==> config.mk <==
export PLATFORM = asap7
export DESIGN_NAME = wb_commit_multi
export DESIGN_NICKNAME = d
export VERILOG_FILES = /design/src/rtl/wb_commit_multi.sv
export SDC_FILE = /design/constraint.sdc
export NUM_CORES = 1
export LEC_CHECK = 0
export BUFFER_PORTS_ARGS = -buffer_cell BUFx2_ASAP7_75t_R
export CORE_ASPECT_RATIO = 1.5
export CORE_MARGIN = 0.75
export CORE_UTILIZATION = 56
export CORNER = TC
export CTS_CLUSTER_SIZE = 14
export DETAILED_ROUTE_END_ITERATION = 12
export PLACE_DENSITY_LB_ADDON = 0.15
export SLEW_MARGIN = 10
export SYNTH_ARGS = -nofsm -noshare
export SYNTH_HDL_FRONTEND = slang
export SYNTH_SLANG_ARGS = --single-unit
export TNS_END_PERCENT = 30
==> constraint.sdc <==
# times in ps, capacitances in fF
create_clock -name clk -period 965 [get_ports clk]
set_clock_uncertainty 5 [all_clocks]
set_input_delay 96.5 -clock clk [delete_from_list [all_inputs] [get_ports clk]]
set_output_delay 96.5 -clock clk [all_outputs]
set_load 5 [all_outputs]
==> src/rtl/wb_commit_multi.sv <==
// Multi-lane writeback/commit stage: registers one MEM bundle per cycle, drives
// LANES register-file write ports, halts on BREAK and counts retired instructions.
module wb_commit_multi #(
   parameter int DATA_W = 32,
   parameter int ADDR_W = 5,
   parameter int LANES  = 2,
   parameter int CNT_W  = 32
) (
   input  logic                     clk,
   input  logic                     rst,
   input  logic                     in_valid,
   output logic                     in_ready,
   input  logic [LANES-1:0]         in_lane_valid,
   input  logic [LANES-1:0]         in_regWr,
   input  logic [LANES*ADDR_W-1:0]  in_regAddr,
   input  logic [LANES*DATA_W-1:0]  in_regData,
   input  logic [LANES*32-1:0]      in_inst,
   input  logic [LANES*32-1:0]      in_pc,
   input  logic                     flush,
   input  logic                     resume,
   output logic [LANES-1:0]         we,
   output logic [LANES*ADDR_W-1:0]  wAddr,
   output logic [LANES*DATA_W-1:0]  wData,
   output logic [LANES-1:0]         wbu_regWr,
   output logic [LANES*ADDR_W-1:0]  wbu_regAddr,
   output logic [LANES*DATA_W-1:0]  wbu_data,
   output logic                     is_break,
   output logic                     halted,
   output logic [31:0]              break_pc,
   output logic [CNT_W-1:0]         retired
);

   typedef enum logic [0:0] {RUN = 1'b0, HALT = 1'b1} state_t;

   state_t                    state_reg;
   logic                      valid_reg;
   logic [LANES-1:0]          lane_valid_reg;
   logic [LANES-1:0]          reg_wr_reg;
   logic [LANES*ADDR_W-1:0]   addr_reg;
   logic [LANES*DATA_W-1:0]   data_reg;
   logic [LANES*32-1:0]       inst_reg;
   logic [LANES*32-1:0]       pc_reg;
   logic [31:0]               break_pc_reg;
   logic [CNT_W-1:0]          retired_reg;

   logic [LANES-1:0]          brk;
   logic [LANES-1:0]          kill;
   logic [LANES-1:0]          cv;
   logic [LANES-1:0]          we_next;
   logic                      break_commit;
   logic [31:0]               brk_pc;
   logic [CNT_W-1:0]          commit_cnt;
   logic                      capture;

   assign in_ready = (state_reg == RUN);
   assign capture  = in_valid && in_ready && !flush;

   genvar gi;
   generate
      for (gi = 0; gi < LANES; gi++) begin : g_lane
         logic shadowed;

         assign brk[gi] = lane_valid_reg[gi]
                        && (inst_reg[gi*32+26 +: 6] == 6'b000000)
                        && (inst_reg[gi*32 +: 6] == 6'b001101);

         // Anything younger than a BREAK in the same bundle never commits.
         if (gi == 0) begin : g_k0
            assign kill[gi] = 1'b0;
         end else begin : g_kn
            assign kill[gi] = |brk[gi-1:0];
         end

         // Commits are gated in HALT so the bundle accepted alongside a BREAK commit is dropped.
         assign cv[gi] = valid_reg && lane_valid_reg[gi] && !kill[gi] && (state_reg == RUN);

         always_comb begin
            shadowed = 1'b0;
            for (int m = gi + 1; m < LANES; m++) begin
               if (cv[m] && reg_wr_reg[m]
                   && (addr_reg[m*ADDR_W +: ADDR_W] == addr_reg[gi*ADDR_W +: ADDR_W]))
                  shadowed = 1'b1;
            end
         end

         assign we_next[gi] = cv[gi] && reg_wr_reg[gi]
                            && (addr_reg[gi*ADDR_W +: ADDR_W] != '0) && !shadowed;
      end
   endgenerate

   assign break_commit = |(cv & brk);

   // Scan from youngest to oldest so the lowest BREAK lane's PC wins.
   always_comb begin
      brk_pc = 32'h0;
      for (int k = LANES - 1; k >= 0; k--) begin
         if (brk[k])
            brk_pc = pc_reg[k*32 +: 32];
      end
   end

   always_comb begin
      commit_cnt = '0;
      for (int k = 0; k < LANES; k++)
         commit_cnt = commit_cnt + CNT_W'(cv[k]);
   end

   always_ff @(posedge clk) begin
      if (rst) begin
         state_reg      <= RUN;
         valid_reg      <= 1'b0;
         lane_valid_reg <= '0;
         reg_wr_reg     <= '0;
         addr_reg       <= '0;
         data_reg       <= '0;
         inst_reg       <= '0;
         pc_reg         <= '0;
         break_pc_reg   <= 32'h0;
         retired_reg    <= '0;
      end else begin
         retired_reg <= retired_reg + commit_cnt;

         if (break_commit) begin
            break_pc_reg <= brk_pc;
            state_reg    <= HALT;
         end else if (state_reg == HALT && resume) begin
            state_reg <= RUN;
         end

         if (capture) begin
            valid_reg      <= 1'b1;
            lane_valid_reg <= in_lane_valid;
            reg_wr_reg     <= in_regWr;
            addr_reg       <= in_regAddr;
            data_reg       <= in_regData;
            inst_reg       <= in_inst;
            pc_reg         <= in_pc;
         end else begin
            valid_reg      <= 1'b0;
            lane_valid_reg <= '0;
         end
      end
   end

   assign we          = we_next;
   assign wAddr       = addr_reg;
   assign wData       = data_reg;
   assign wbu_regWr   = we_next;
   assign wbu_regAddr = addr_reg;
   assign wbu_data    = data_reg;
   assign is_break    = break_commit;
   assign halted      = (state_reg == HALT);
   assign break_pc    = break_pc_reg;
   assign retired     = retired_reg;

endmodule

Word-level counts from Yosys, hierarchy flattened

Index checks and enable logic that the tools add are counted.

$add $sub $neg: 2
Eq/ne operators: 3
Muxes and demuxes: 6
Bitwise gates (word level): 3
Reduce and logical (&&, ||, !) cells: 28

Operator list:

| cell                                                                   | count |
|---|---|
| 32-bit 2-to-1 mux                                                      | 2 |
| 32-bit by 2-bit adder with 32-bit output                               | 1 |
| 1-bit logical AND                                                      | 18 |
| 6-bit by 4-bit equality test with 1-bit output (second input constant) | 2 |
| 6-bit zero test                                                        | 2 |
| 5-bit nonzero test                                                     | 2 |
| 5-bit equality test                                                    | 1 |
| 1-bit 2-to-1 mux                                                       | 4 |
| 2-bit OR reduction                                                     | 2 |
| 1-bit zero test                                                        | 3 |
| 1-bit by 1-bit adder with 2-bit output                                 | 1 |
| 2-bit AND                                                              | 1 |
| 1-bit NOT                                                              | 2 |
| 2-bit nonzero test                                                     | 1 |

Input port bits: 211
Logic and storage cells: 52
Output and inout bits: 219
Register bits after elaboration: 272

Logic depth before layout (Yosys ltp)

Gate-level depths: netlist of run 1.

Depth in word-level cells: 11
Mapped depth: 14
Depth with buffers taken out: 10

Worst setup path after synthesis of run 1

OpenSTA, ideal clock, no wires.

Path type: reg-to-reg
Start: register lane_valid_reg[0]
End: register retired_reg[22] (netlist: retired[22])
Setup time: 20.2 ps
Path slack: 442.6 ps
Data required time: 939.8 ps
Arrival: 497.2 ps
Clock period less this slack: 522.4 ps
Stages on the path, launching flop included: 15
Buffers on the path: 4
Cells stage by stage: DFFHQNx1 > NOR2x1 > AND5x1 > NAND2x1 > BUFx3 > BUFx2 > AND2x2 > FAx1 > OR4x1 > BUFx6f > OR3x2 > BUFx6f > OR5x1 > OAI21x1 > AND3x2

Longest elaborated chain between the ends: 7
Elaborated cells on any way between the ends: 9
Classes of those cells: add/sub (2); reduce/logical (7)

Ends and longest elaborated chain:

| what                                       | RTL line | RTL |
|---|---|---|
| from (decl)                                | 37       | `logic [LANES-1:0] lane_valid_reg;` |
| from (signal assigned)                     | 132      | `lane_valid_reg <= in_lane_valid;` |
| 1-bit logical AND                          | 64       | `&& (inst_reg[gi*32+26 +: 6] == 6'b000000)` |
| 1-bit logical AND                          | 65       | `&& (inst_reg[gi*32 +: 6] == 6'b001101);` |
| 1-bit zero test                            | 75       | `assign cv[gi] = valid_reg && lane_valid_reg[gi] && !kill[gi] && (state_reg == RUN);` |
| 1-bit logical AND (2 in series)            | 75       |  |
| 1-bit by 1-bit adder with 2-bit output *   | 105      | `commit_cnt = commit_cnt + CNT_W'(cv[k]);` |
| 32-bit by 2-bit adder with 32-bit output * | 121      | `retired_reg <= retired_reg + commit_cnt;` |
| to (signal assigned)                       | 121      |  |
| to (decl)                                  | 44       | `logic [CNT_W-1:0] retired_reg;` |

Every way passes the cells marked *; elsewhere a longest branch is shown, timed or not.
A chain may end at the register's enable or synchronous reset.

Worst setup path in the final report of run 1

Start: register inst_reg[27]
End: output port is_break

Longest elaborated chain between the ends: 8

Ends and longest elaborated chain:

| what                            | RTL line | RTL |
|---|---|---|
| from (decl)                     | 41       | `logic [LANES*32-1:0] inst_reg;` |
| from (signal assigned)          | 136      | `inst_reg <= in_inst;` |
| 6-bit zero test *               | 64       |  |
| 1-bit logical AND *             | 64       |  |
| 1-bit logical AND *             | 65       |  |
| 1-bit zero test                 | 75       |  |
| 1-bit logical AND (2 in series) | 75       |  |
| 2-bit AND *                     | 91       | `assign break_commit = \|(cv & brk);` |
| 2-bit OR reduction *            | 91       |  |
| to (decl)                       | 27       | `output logic is_break,` |

Marks and branches as above.

==> impl_metrics.tcl, run 1 <==
set metrics [dict create \
    synth.area.top_cells "DFFHQNx1 (43%), OA211x2 (15%), OR2x2 (8.4%), BUFx2 (7.9%), INVx1 (6.0%)" \
    rr_endpoint "retired[29]" \
    seq_area_frac_synth_pct 43.3 \
    synthCells 1225 \
    hp-class "in -> reg" \
    synthFlopType "DFFHQNx1" \
    detail_route.iter0.violations 318 \
    regArea_um2 67.7 \
    place.gp.congestion 0.549 \
    drv_slew 0 \
    synth_top_area_share_pct 43.3 \
    hold_viol 0 \
    cts_resized 0 \
    drtPass1Iterations 4 \
    io_buffers 389 \
    clkTransAtPathRegs_ps 16 \
    grt_overflow_total 0 \
    drtAntennaViolNets 0 \
    root_buffer "BUFx4" \
    numCtsBuffers 26 \
    yosysMostFrequentCell "DFFHQNx1" \
    vias_per_cell 6.94 \
    grt_max_degree 187 \
    fp-row-count 75 \
    period_share_pct 61.0 \
    path_max_fanout 68 \
    drive_gt1_share_pct 57.9 \
    synth-seq-cells 232 \
    fillers 1517 \
    setup_viol 0 \
    critPathKind "reg -> out" \
    tns_ps 0 \
    synth_warnings 1 \
    peakVddDrop_uv 1090 \
    async_reset_ff_share_pct 0 \
    cts_tree "built" \
    grt_pass1_vias 10700 \
    num_io_pins 430 \
    syn_avg_cell_area_um2 0.127 \
    diodes 0 \
    crit_path_max_incr_delay_ps 89 \
    clock_latency_ps 99 \
    slowest_stage "AND4x2" \
    dieWidth_um 15.1 \
    p_per_area_nw_per_um2 3360 \
    wl_per_cell_um 2.06 \
    r2r-start "lane_valid_reg[0]" \
    synth_top_cell_by_area "DFFHQNx1" \
    dieArea_um2 332 \
    drc_errors 0 \
    wl_um 3390 \
    start_util_pct 56.6 \
    synthesis.area_um2 156 \
    ctsHoldBuffers 0 \
    crit_arrival_ps 487 \
    core_um2 276 \
    relSlewSlack_pct 19.3 \
    outcome "finished clean" \
    min-delay-start "in_lane_valid[0]" \
    layout.nets 1689 \
    crit_path_cell_trace "AND4x1 -> AND4x2 -> NAND2x1 -> BUFx3 -> AND3x1 -> AO21x1 -> BUFx2" \
    preCtsSetupSlack_ps 447 \
    fin_crit_ps 589 \
    syn_nets 1437 \
    rrSetupSlack_ps 448 \
    grt_pass1_wl_um 5210 \
    hpwl_um 2300 \
    cts_num_sinks 232 \
    clock_path_buffers 3 \
    min_to "lane_valid_reg[0]" \
    drv_cap 0 \
    synth_commonest_cells "DFFHQNx1 (232), INVx1 (214), OA211x2 (200), BUFx2 (170), OR2x2 (149)" \
    cp.required_ps 864 \
    rsz0062_at_grt "no" \
    tightest_slew_ps 258 \
    syn_to_final_growth_pct 17.4 \
    end_kind "output pin" \
    htree_levels 1 \
    multi_input_area_um2 66.3 \
    fmax_mhz 1700 \
    cts_setup_buffers 0 \
    ff2ff_path_depth 11 \
    synth_cell_types 30 \
    startpoint_type "flip-flop" \
    setup_slack_ps 376 \
    worstHoldPathCells 2 \
    p_leak_nw 178 \
    die_y_um 21.9 \
    vias 11400 \
    grt.total_usage_pct 11.9 \
]
-- layout by cell type, fill, tap and decap left out, drive strengths merged --
| master | count |
|---|---|
| XOR2 | 1 |
| OR2 | 149 |
| AND5 | 5 |
| AOI21 | 6 |
| OR3 | 14 |
| OAI21 | 15 |
| NAND2 | 30 |
| AO32 | 14 |
| AND4 | 6 |
| INV | 215 |
| AO211 | 32 |
| AO21 | 19 |
| AND3 | 60 |
| OA21 | 15 |
| FA | 1 |
| NOR2 | 4 |
| AND2 | 10 |
| OR4 | 11 |
| OR5 | 3 |
| BUF | 441 |
| XNOR2 | 11 |
| DFFHQN | 232 |
| OA211 | 200 |
-- kinds of logic (layout without fill, tap and decap cells) --
| group | after synthesis | after routing | share of synthesized area, % |
|---|---|---|---|
| AOI/OAI and AO/OA | 301 | 301 | 24.4 |
| and+or+nand+nor | 292 | 292 | 16.7 |
| xor gates and xnor gates | 12 | 12 | 1.24 |
| buffers and inverters | 387 | 656 | 14.2 |
| adders and majority gates | 1 | 1 | 0.131 |
| DFF | 232 | 232 | 43.3 |
-- how the worst max path moves through the flow --
stage                            startpoint      endpoint  slack, ps  cells after the start
after floorplan           lane_valid_reg[0]   retired[22]        443                     14
after global placement         inst_reg[26]  break_pc[19]        443                      6
after detailed placement  lane_valid_reg[0]   retired[29]        447                     11
after CTS                 lane_valid_reg[0]  wbu_regWr[0]        366                      8
after global routing           inst_reg[26]      is_break        349                      7
final                          inst_reg[27]      is_break        376                      7
-- per-layer routing --
metal | wire, um | up-vias | track usage [%]
M3 | 1570 | 770 | 23.7
M4 | 386 | 241 | 3.87
M5 | 218 | 2 | 4.90
M2 | 1210 | 5896 | 25.9
M6 | 0 | 0 | 0
M1 | - | 4496 | -
M7 | 0 | - | 0
-- report_power, final --
| part | internal (W) | switching [W] |
|---|---|---|
| clock network | 0.000116 | 0.0000975 |
| registers | 0.000301 | 0.00000496 |
| logic | 0.0000430 | 0.0000540 |
| total | 0.000460 | 0.000157 |
-- stage by stage --
stage	hold slack (ps)	cells	power, W	area (um^2)	util, %
finish	8.46	1644	0.000616	183	66.5
global route	0.0838	1644	0.000632	183	66.5
CTS	4.72	1644	0.000619	183	66.5
detailed placement	58.7	1599	0.000412	177	64.2
global placement	57.3	1598	0.000412	177	64.2
floorplan	52.4	1225	0.000390	156	-
-- cell type report --
| type | count | share of cell area, % |
|---|---|---|
| clock buffers | 44 | 3.35 |
| inverters | 214 | 5.13 |
| multi-input cells | 606 | 36.2 |
| repair buffers | 397 | 16.0 |
| clock inverters | 1 | 0.0636 |
| well taps | 150 | 2.39 |
| flip-flops and latches | 232 | 36.9 |
-- worst max-delay path, delay by kind of cell, from the launching register on --
family                 cells  cell delay, ps
AO/OA/AOI/OAI              1              22
buffers and inverters      2             110
flip-flops                 1              57
AND/OR/NAND/NOR            4             190
Power figures use the tool's default switching activity.
==> run 2: changes to the inputs <==
--- a/config.mk
+++ b/config.mk
@@ -8,7 +8,7 @@
 export BUFFER_PORTS_ARGS = -buffer_cell BUFx2_ASAP7_75t_R
 export CORE_ASPECT_RATIO = 1.5
 export CORE_MARGIN = 0.75
-export CORE_UTILIZATION = 56
+export CORE_UTILIZATION = 47
 export CORNER = TC
 export CTS_CLUSTER_SIZE = 14
 export DETAILED_ROUTE_END_ITERATION = 12
==> constraint.sdc (replaced) <==
# times in ps, capacitances in fF
create_clock -name clk -period 520 [get_ports clk]
set_clock_uncertainty 5 [all_clocks]
set_input_delay 52 -clock clk [delete_from_list [all_inputs] [get_ports clk]]
set_output_delay 52 -clock clk [all_outputs]
set_load 5 [all_outputs]
==> run 2 against run 1 <==
Net effect:
- worst hold slack lost 6.1 ps
- worst setup slack lost 320 ps
- first-iteration DRC count shrank 12%
- global-route usage shrank 1.2 points
- final cell count grew 1.8%
- power grew 95%
- clock power grew 110%
- clock-buffer cell count shrank 23
- register-to-register slack lost 370 ps
- wire length grew 5.1%
- largest cell class unchanged
- largest power group unchanged
==> impl_metrics.tcl, run 2 (synthesis gave the netlist of run 1 again) <==
set metrics [dict create \
    outcome "finished clean" \
    cts_setup_buffers 0 \
    syn_to_final_growth_pct 19.7 \
    p_per_area_nw_per_um2 6440 \
    drtPass1Iterations 4 \
    relSlewSlack_pct 33.7 \
    cp.required_ps 463 \
    peakVddDrop_uv 3620 \
    io_buffers 389 \
    htree_levels 1 \
    place.gp.congestion 0.548 \
    core_um2 329 \
    numCtsBuffers 20 \
    grt_pass1_wl_um 5430 \
    p_leak_nw 184 \
    power_frac_comb_pct 15.5 \
    drv_cap 0 \
    cts_num_sinks 232 \
    final_common_cell "BUFx2" \
    fin_crit_ps 463 \
    vias_per_cell 6.76 \
    rsz0062_at_grt "no" \
    fillers 1771 \
    tns_ps 0 \
    grt_pass1_vias 10700 \
    fp-row-count 82 \
    drv_slew 0 \
    drive_gt1_share_pct 58.3 \
    hp-class "in -> reg" \
    root_buffer "BUFx8" \
    layout.nets 1722 \
    period_share_pct 89.1 \
    setup_viol 0 \
    clock_latency_ps 87 \
    detail_route.iter0.violations 279 \
    p_total_w 0.00120 \
    dp_cells 1623 \
    diodes 0 \
    grt.total_usage_pct 10.7 \
    clock_path_buffers 3 \
    final_util_pct 56.8 \
    hpwl_um 2490 \
    wl_um 3560 \
    grt_overflow_total 0 \
    num_io_pins 430 \
    dieWidth_um 16.4 \
    setup_slack_ps 56.6 \
    final_cells 1674 \
    tightest_slew_ps 212 \
    grt_max_degree 134 \
    drc_errors 0 \
    wl_per_cell_um 2.13 \
    start_util_pct 47.5 \
    path_max_fanout 68 \
    crit_arrival_ps 406 \
    switching_share_pct 25.0 \
    preCtsSetupSlack_ps 71.8 \
    vias 11300 \
    hold_viol 0 \
    drtAntennaViolNets 0 \
    cts_tree "built" \
    startpoint_type "flip-flop" \
    power_switching_w 0.000301 \
    critPathKind "reg -> out" \
    clockPowerShare_pct 37.0 \
    layout_common_cells "BUFx2 (418), DFFHQNx1 (232), INVx1 (213)" \
    die_y_um 23.8 \
    dieArea_um2 390 \
    end_kind "output pin" \
    clkTransAtPathRegs_ps 13 \
    p_seq_share_pct 47.5 \
    fmax_mhz 2160 \
    p_int_w 0.000902 \
]
## run 2: cell types whose count changed in the layout (fill, tap and decap cells not counted)
cell	change
BUFx8	-21
BUFx4	-3
BUFx10	-1
BUFx2	+19
BUFx3	+9
BUFx16f	+18
BUFx4f	-6
BUFx6f	+1
INVx6	-1
INVx5	+1
## run 2: per-layer routing
metal	up-vias	wire length (um)	track usage [%]
M4	206	373	3.35
M7	-	0	0
M3	693	1650	21.4
M5	0	203	3.55
M6	0	0	0
M2	5871	1330	23.8
M1	4545	-	-
## run 2: worst paths after layout
check	from	endpoint	slack, ps	depth (start not counted)
min reg2reg	retired[27]	retired[27]	57	1
min	rst	retired[0]	2	3
max reg2reg	lane_valid_reg[0]	retired[29]	77	10
max	inst_reg[27]	is_break	57	7
## run 2: what timing repair did
item                      4_1_cts  5_1_grt
resized for setup               0        0
hold endpoints to repair       28        0
hold buffers                   29        0
## run 2: layout make-up
cell class,count,area (um^2),area share (%)
Clock buffer,21,6.30,3.37
Tap cell,164,4.78,2.56
Sequential cell,232,67.7,36.2
Clock inverter,1,0.102,0.0546
Timing Repair Buffer,436,32.3,17.3
Inverter,214,9.40,5.03
Multi-Input combinational cell,606,66.3,35.5
## run 2: critical path, stage by stage (launching register included)
cell and delay (ps):
DFFHQNx1 57, AND4x1 34, AND4x2 40, NAND2x1 14
BUFx3 76, AND3x1 43, AO21x1 21, BUFx2 29
## run 2: through the flow
step	hold WS, ps	area, um^2
3_3_place_gp	54.5	178
2_1_floorplan	49.6	156
6_report	2.41	187
5_1_grt	0.552	187
3_5_place_dp	57.3	178
4_1_cts	0.197	187
## run 2: power groups by stage
| stage | sequential, W | combinational [W] | clock (W) |
|---|---|---|---|
| 3_5_place_dp | 0.000585 | 0.000182 | 0 |
| 3_3_place_gp | 0.000585 | 0.000181 | 0 |
| 6_report | 0.000571 | 0.000186 | 0.000446 |
| 2_1_floorplan | 0.000584 | 0.000140 | 0 |
| 5_1_grt | 0.000572 | 0.000194 | 0.000468 |
| 4_1_cts | 0.000572 | 0.000187 | 0.000454 |
==> run 3: changes to the inputs <==
==> constraint.sdc (replaced) <==
# times in ps, capacitances in fF
create_clock -name clk -period 520 [get_ports clk]
set_clock_uncertainty 5 [all_clocks]
set_input_delay 78 -clock clk [delete_from_list [all_inputs] [get_ports clk]]
set_output_delay 78 -clock clk [all_outputs]
set_load 5 [all_outputs]
==> run 3 against run 2 <==
Net effect:
- first-iteration DRC count is 2.5% lower
- fmax down 4.0%
- cell area shrank 0.73%
- wire length is 1.4% lower
- register-to-register slack is essentially flat
- non-clock buffer count fell by 26
- clock-buffer cell count is the same
- flip-flop and latch count unchanged
- sequential power hardly changed
- via count rose by 0.26%
- global-route usage shrank 0.22 points
- clock power barely moved
- highest routed layer unchanged
==> impl_metrics.tcl, run 3 (synthesis gave the netlist of run 1 again) <==
set metrics [dict create \
    clockPowerShare_pct 37.2 \
    numCtsBuffers 20 \
    p_per_area_nw_per_um2 6470 \
    fin_crit_ps 483 \
    place.gp.congestion 0.551 \
    cp_num_buf_inv 2 \
    hp-class "in -> reg" \
    core_um2 329 \
    fillers 1765 \
    wl_um 3510 \
    p_total_w 0.00120 \
    end_kind "output pin" \
    worstHoldPathCells 2 \
    crit_path_cell_trace "NOR2x1 -> AND5x1 -> NAND2x1 -> BUFx3 -> AND4x1 -> NOR2x1 -> BUFx2" \
    min_to "halted" \
    drtAntennaViolNets 0 \
    grt.total_usage_pct 10.4 \
    grt_max_degree 92 \
    critPathKind "reg -> out" \
    cts_setup_buffers 0 \
    drv_cap 0 \
    layout_common_cells "BUFx2 (391), DFFHQNx1 (232), INVx1 (213)" \
    grt_overflow_total 0 \
    setup_viol 0 \
    clock_path_buffers 3 \
    hold_viol 0 \
    outcome "finished clean" \
    cts_num_sinks 232 \
    htree_levels 1 \
    critPathTopFamily "simple AND/OR/NAND/NOR gates" \
    fp-row-count 82 \
    p_leak_nw 183 \
    rr_endpoint "retired[29]" \
    period_share_pct 92.9 \
    crit_arrival_ps 400 \
    rrSetupSlack_ps 76 \
    die_y_um 23.8 \
    path_max_fanout 68 \
    syn_to_final_growth_pct 18.9 \
    drtPass1Iterations 4 \
    crit_path_max_incr_delay_ps 82 \
    peakVddDrop_uv 3500 \
    drv_slew 0 \
    tightest_slew_ps 236 \
    io_buffers 389 \
    power_switching_w 0.000301 \
    startpoint_type "flip-flop" \
    p_int_w 0.000900 \
    clock_latency_ps 87 \
    slowest_stage "BUFx3" \
    grt_pass1_wl_um 5320 \
    diodes 0 \
    dieArea_um2 390 \
    drive_gt1_share_pct 57.6 \
    grt_pass1_vias 10500 \
    crit_top_cell "NOR2x1" \
    vias 11300 \
    cts_resized 0 \
    root_buffer "BUFx8" \
    detail_route.iter0.violations 272 \
    num_io_pins 430 \
    rsz0062_at_grt "no" \
    start_util_pct 47.5 \
    dieWidth_um 16.4 \
    cp.required_ps 437 \
    layout.nets 1696 \
    tns_ps 0 \
    clkTransAtPathRegs_ps 13 \
    vias_per_cell 6.88 \
    min-delay-start "rst" \
    cts_tree "built" \
    power_frac_comb_pct 15.3 \
    r2r-start "lane_valid_reg[0]" \
    switching_share_pct 25.0 \
    fmax_mhz 2070 \
    ff2ff_path_depth 10 \
    drc_errors 0 \
    final_common_cell "BUFx2" \
    hpwl_um 2460 \
    relSlewSlack_pct 26.1 \
    p_seq_share_pct 47.6 \
    wl_per_cell_um 2.13 \
]
-- run 3: area by class of cell --
type	count	area (um^2)	area share (%)
flip-flops and latches	232	67.7	36.5
multi-input cells	606	66.3	35.7
repair buffers	410	31.0	16.7
inverters	214	9.40	5.07
clock buffers	21	6.30	3.39
well taps	164	4.78	2.58
clock inverters	1	0.102	0.0550
-- run 3: power by group through the flow --
stage / logic (W) / clock network (W) / registers (W)
floorplan: 0.000140 / 0 / 0.000584
global placement: 0.000182 / 0 / 0.000585
detailed placement: 0.000183 / 0 / 0.000585
CTS: 0.000184 / 0.000453 / 0.000572
global route: 0.000191 / 0.000469 / 0.000571
finish: 0.000183 / 0.000446 / 0.000571
-- run 3: stage by stage --
stage	utilization [%]	instance area, um^2	hold slack [ps]	cells	worst slack, ps
2_1_floorplan	-	156	52.4	1225	6.70
3_3_place_gp	54.4	179	54.5	1624	69.3
3_5_place_dp	54.4	179	56.7	1624	67.8
4_1_cts	56.4	185	1.23	1646	19.0
5_1_grt	56.4	186	5.49	1648	6.29
6_report	56.4	186	9.31	1648	37.2
-- run 3: worst reg2reg max path: cells and delay by family (launching register included) --
kind	cells	stage delay [ps]
xor+xnor	1	36
fa+ha+maj	1	32
flops	1	63
simple gates	8	295
-- run 3: worst max path at each step --
stage                   endpoint               from  slack, ps  cells after the start
finish                     we[0]  lane_valid_reg[0]         37                      7
global route        wbu_regWr[0]  lane_valid_reg[0]          6                      7
CTS                        we[0]  lane_valid_reg[0]         19                      7
detailed placement   retired[29]  lane_valid_reg[0]         68                     10
global placement     retired[29]  lane_valid_reg[0]         69                     10
floorplan            retired[22]  lane_valid_reg[0]          7                     14
-- run 3: metal layers --
metal	track usage [%]	vias up	part of all wire, %	wire length (um)
M7	0	-	0	0
M6	0	0	0	0
M5	3.79	0	6.1	215
M4	3.57	217	11	403
M3	20.2	754	45	1570
M2	23.7	5880	38	1320
M1	-	4493	-	-
-- run 3: what timing repair did --
action | 4_1_cts | 5_1_grt
hold buffers | 0 | 2
hold endpoints to repair | 0 | 2
setup endpoints to repair | 0 | 0
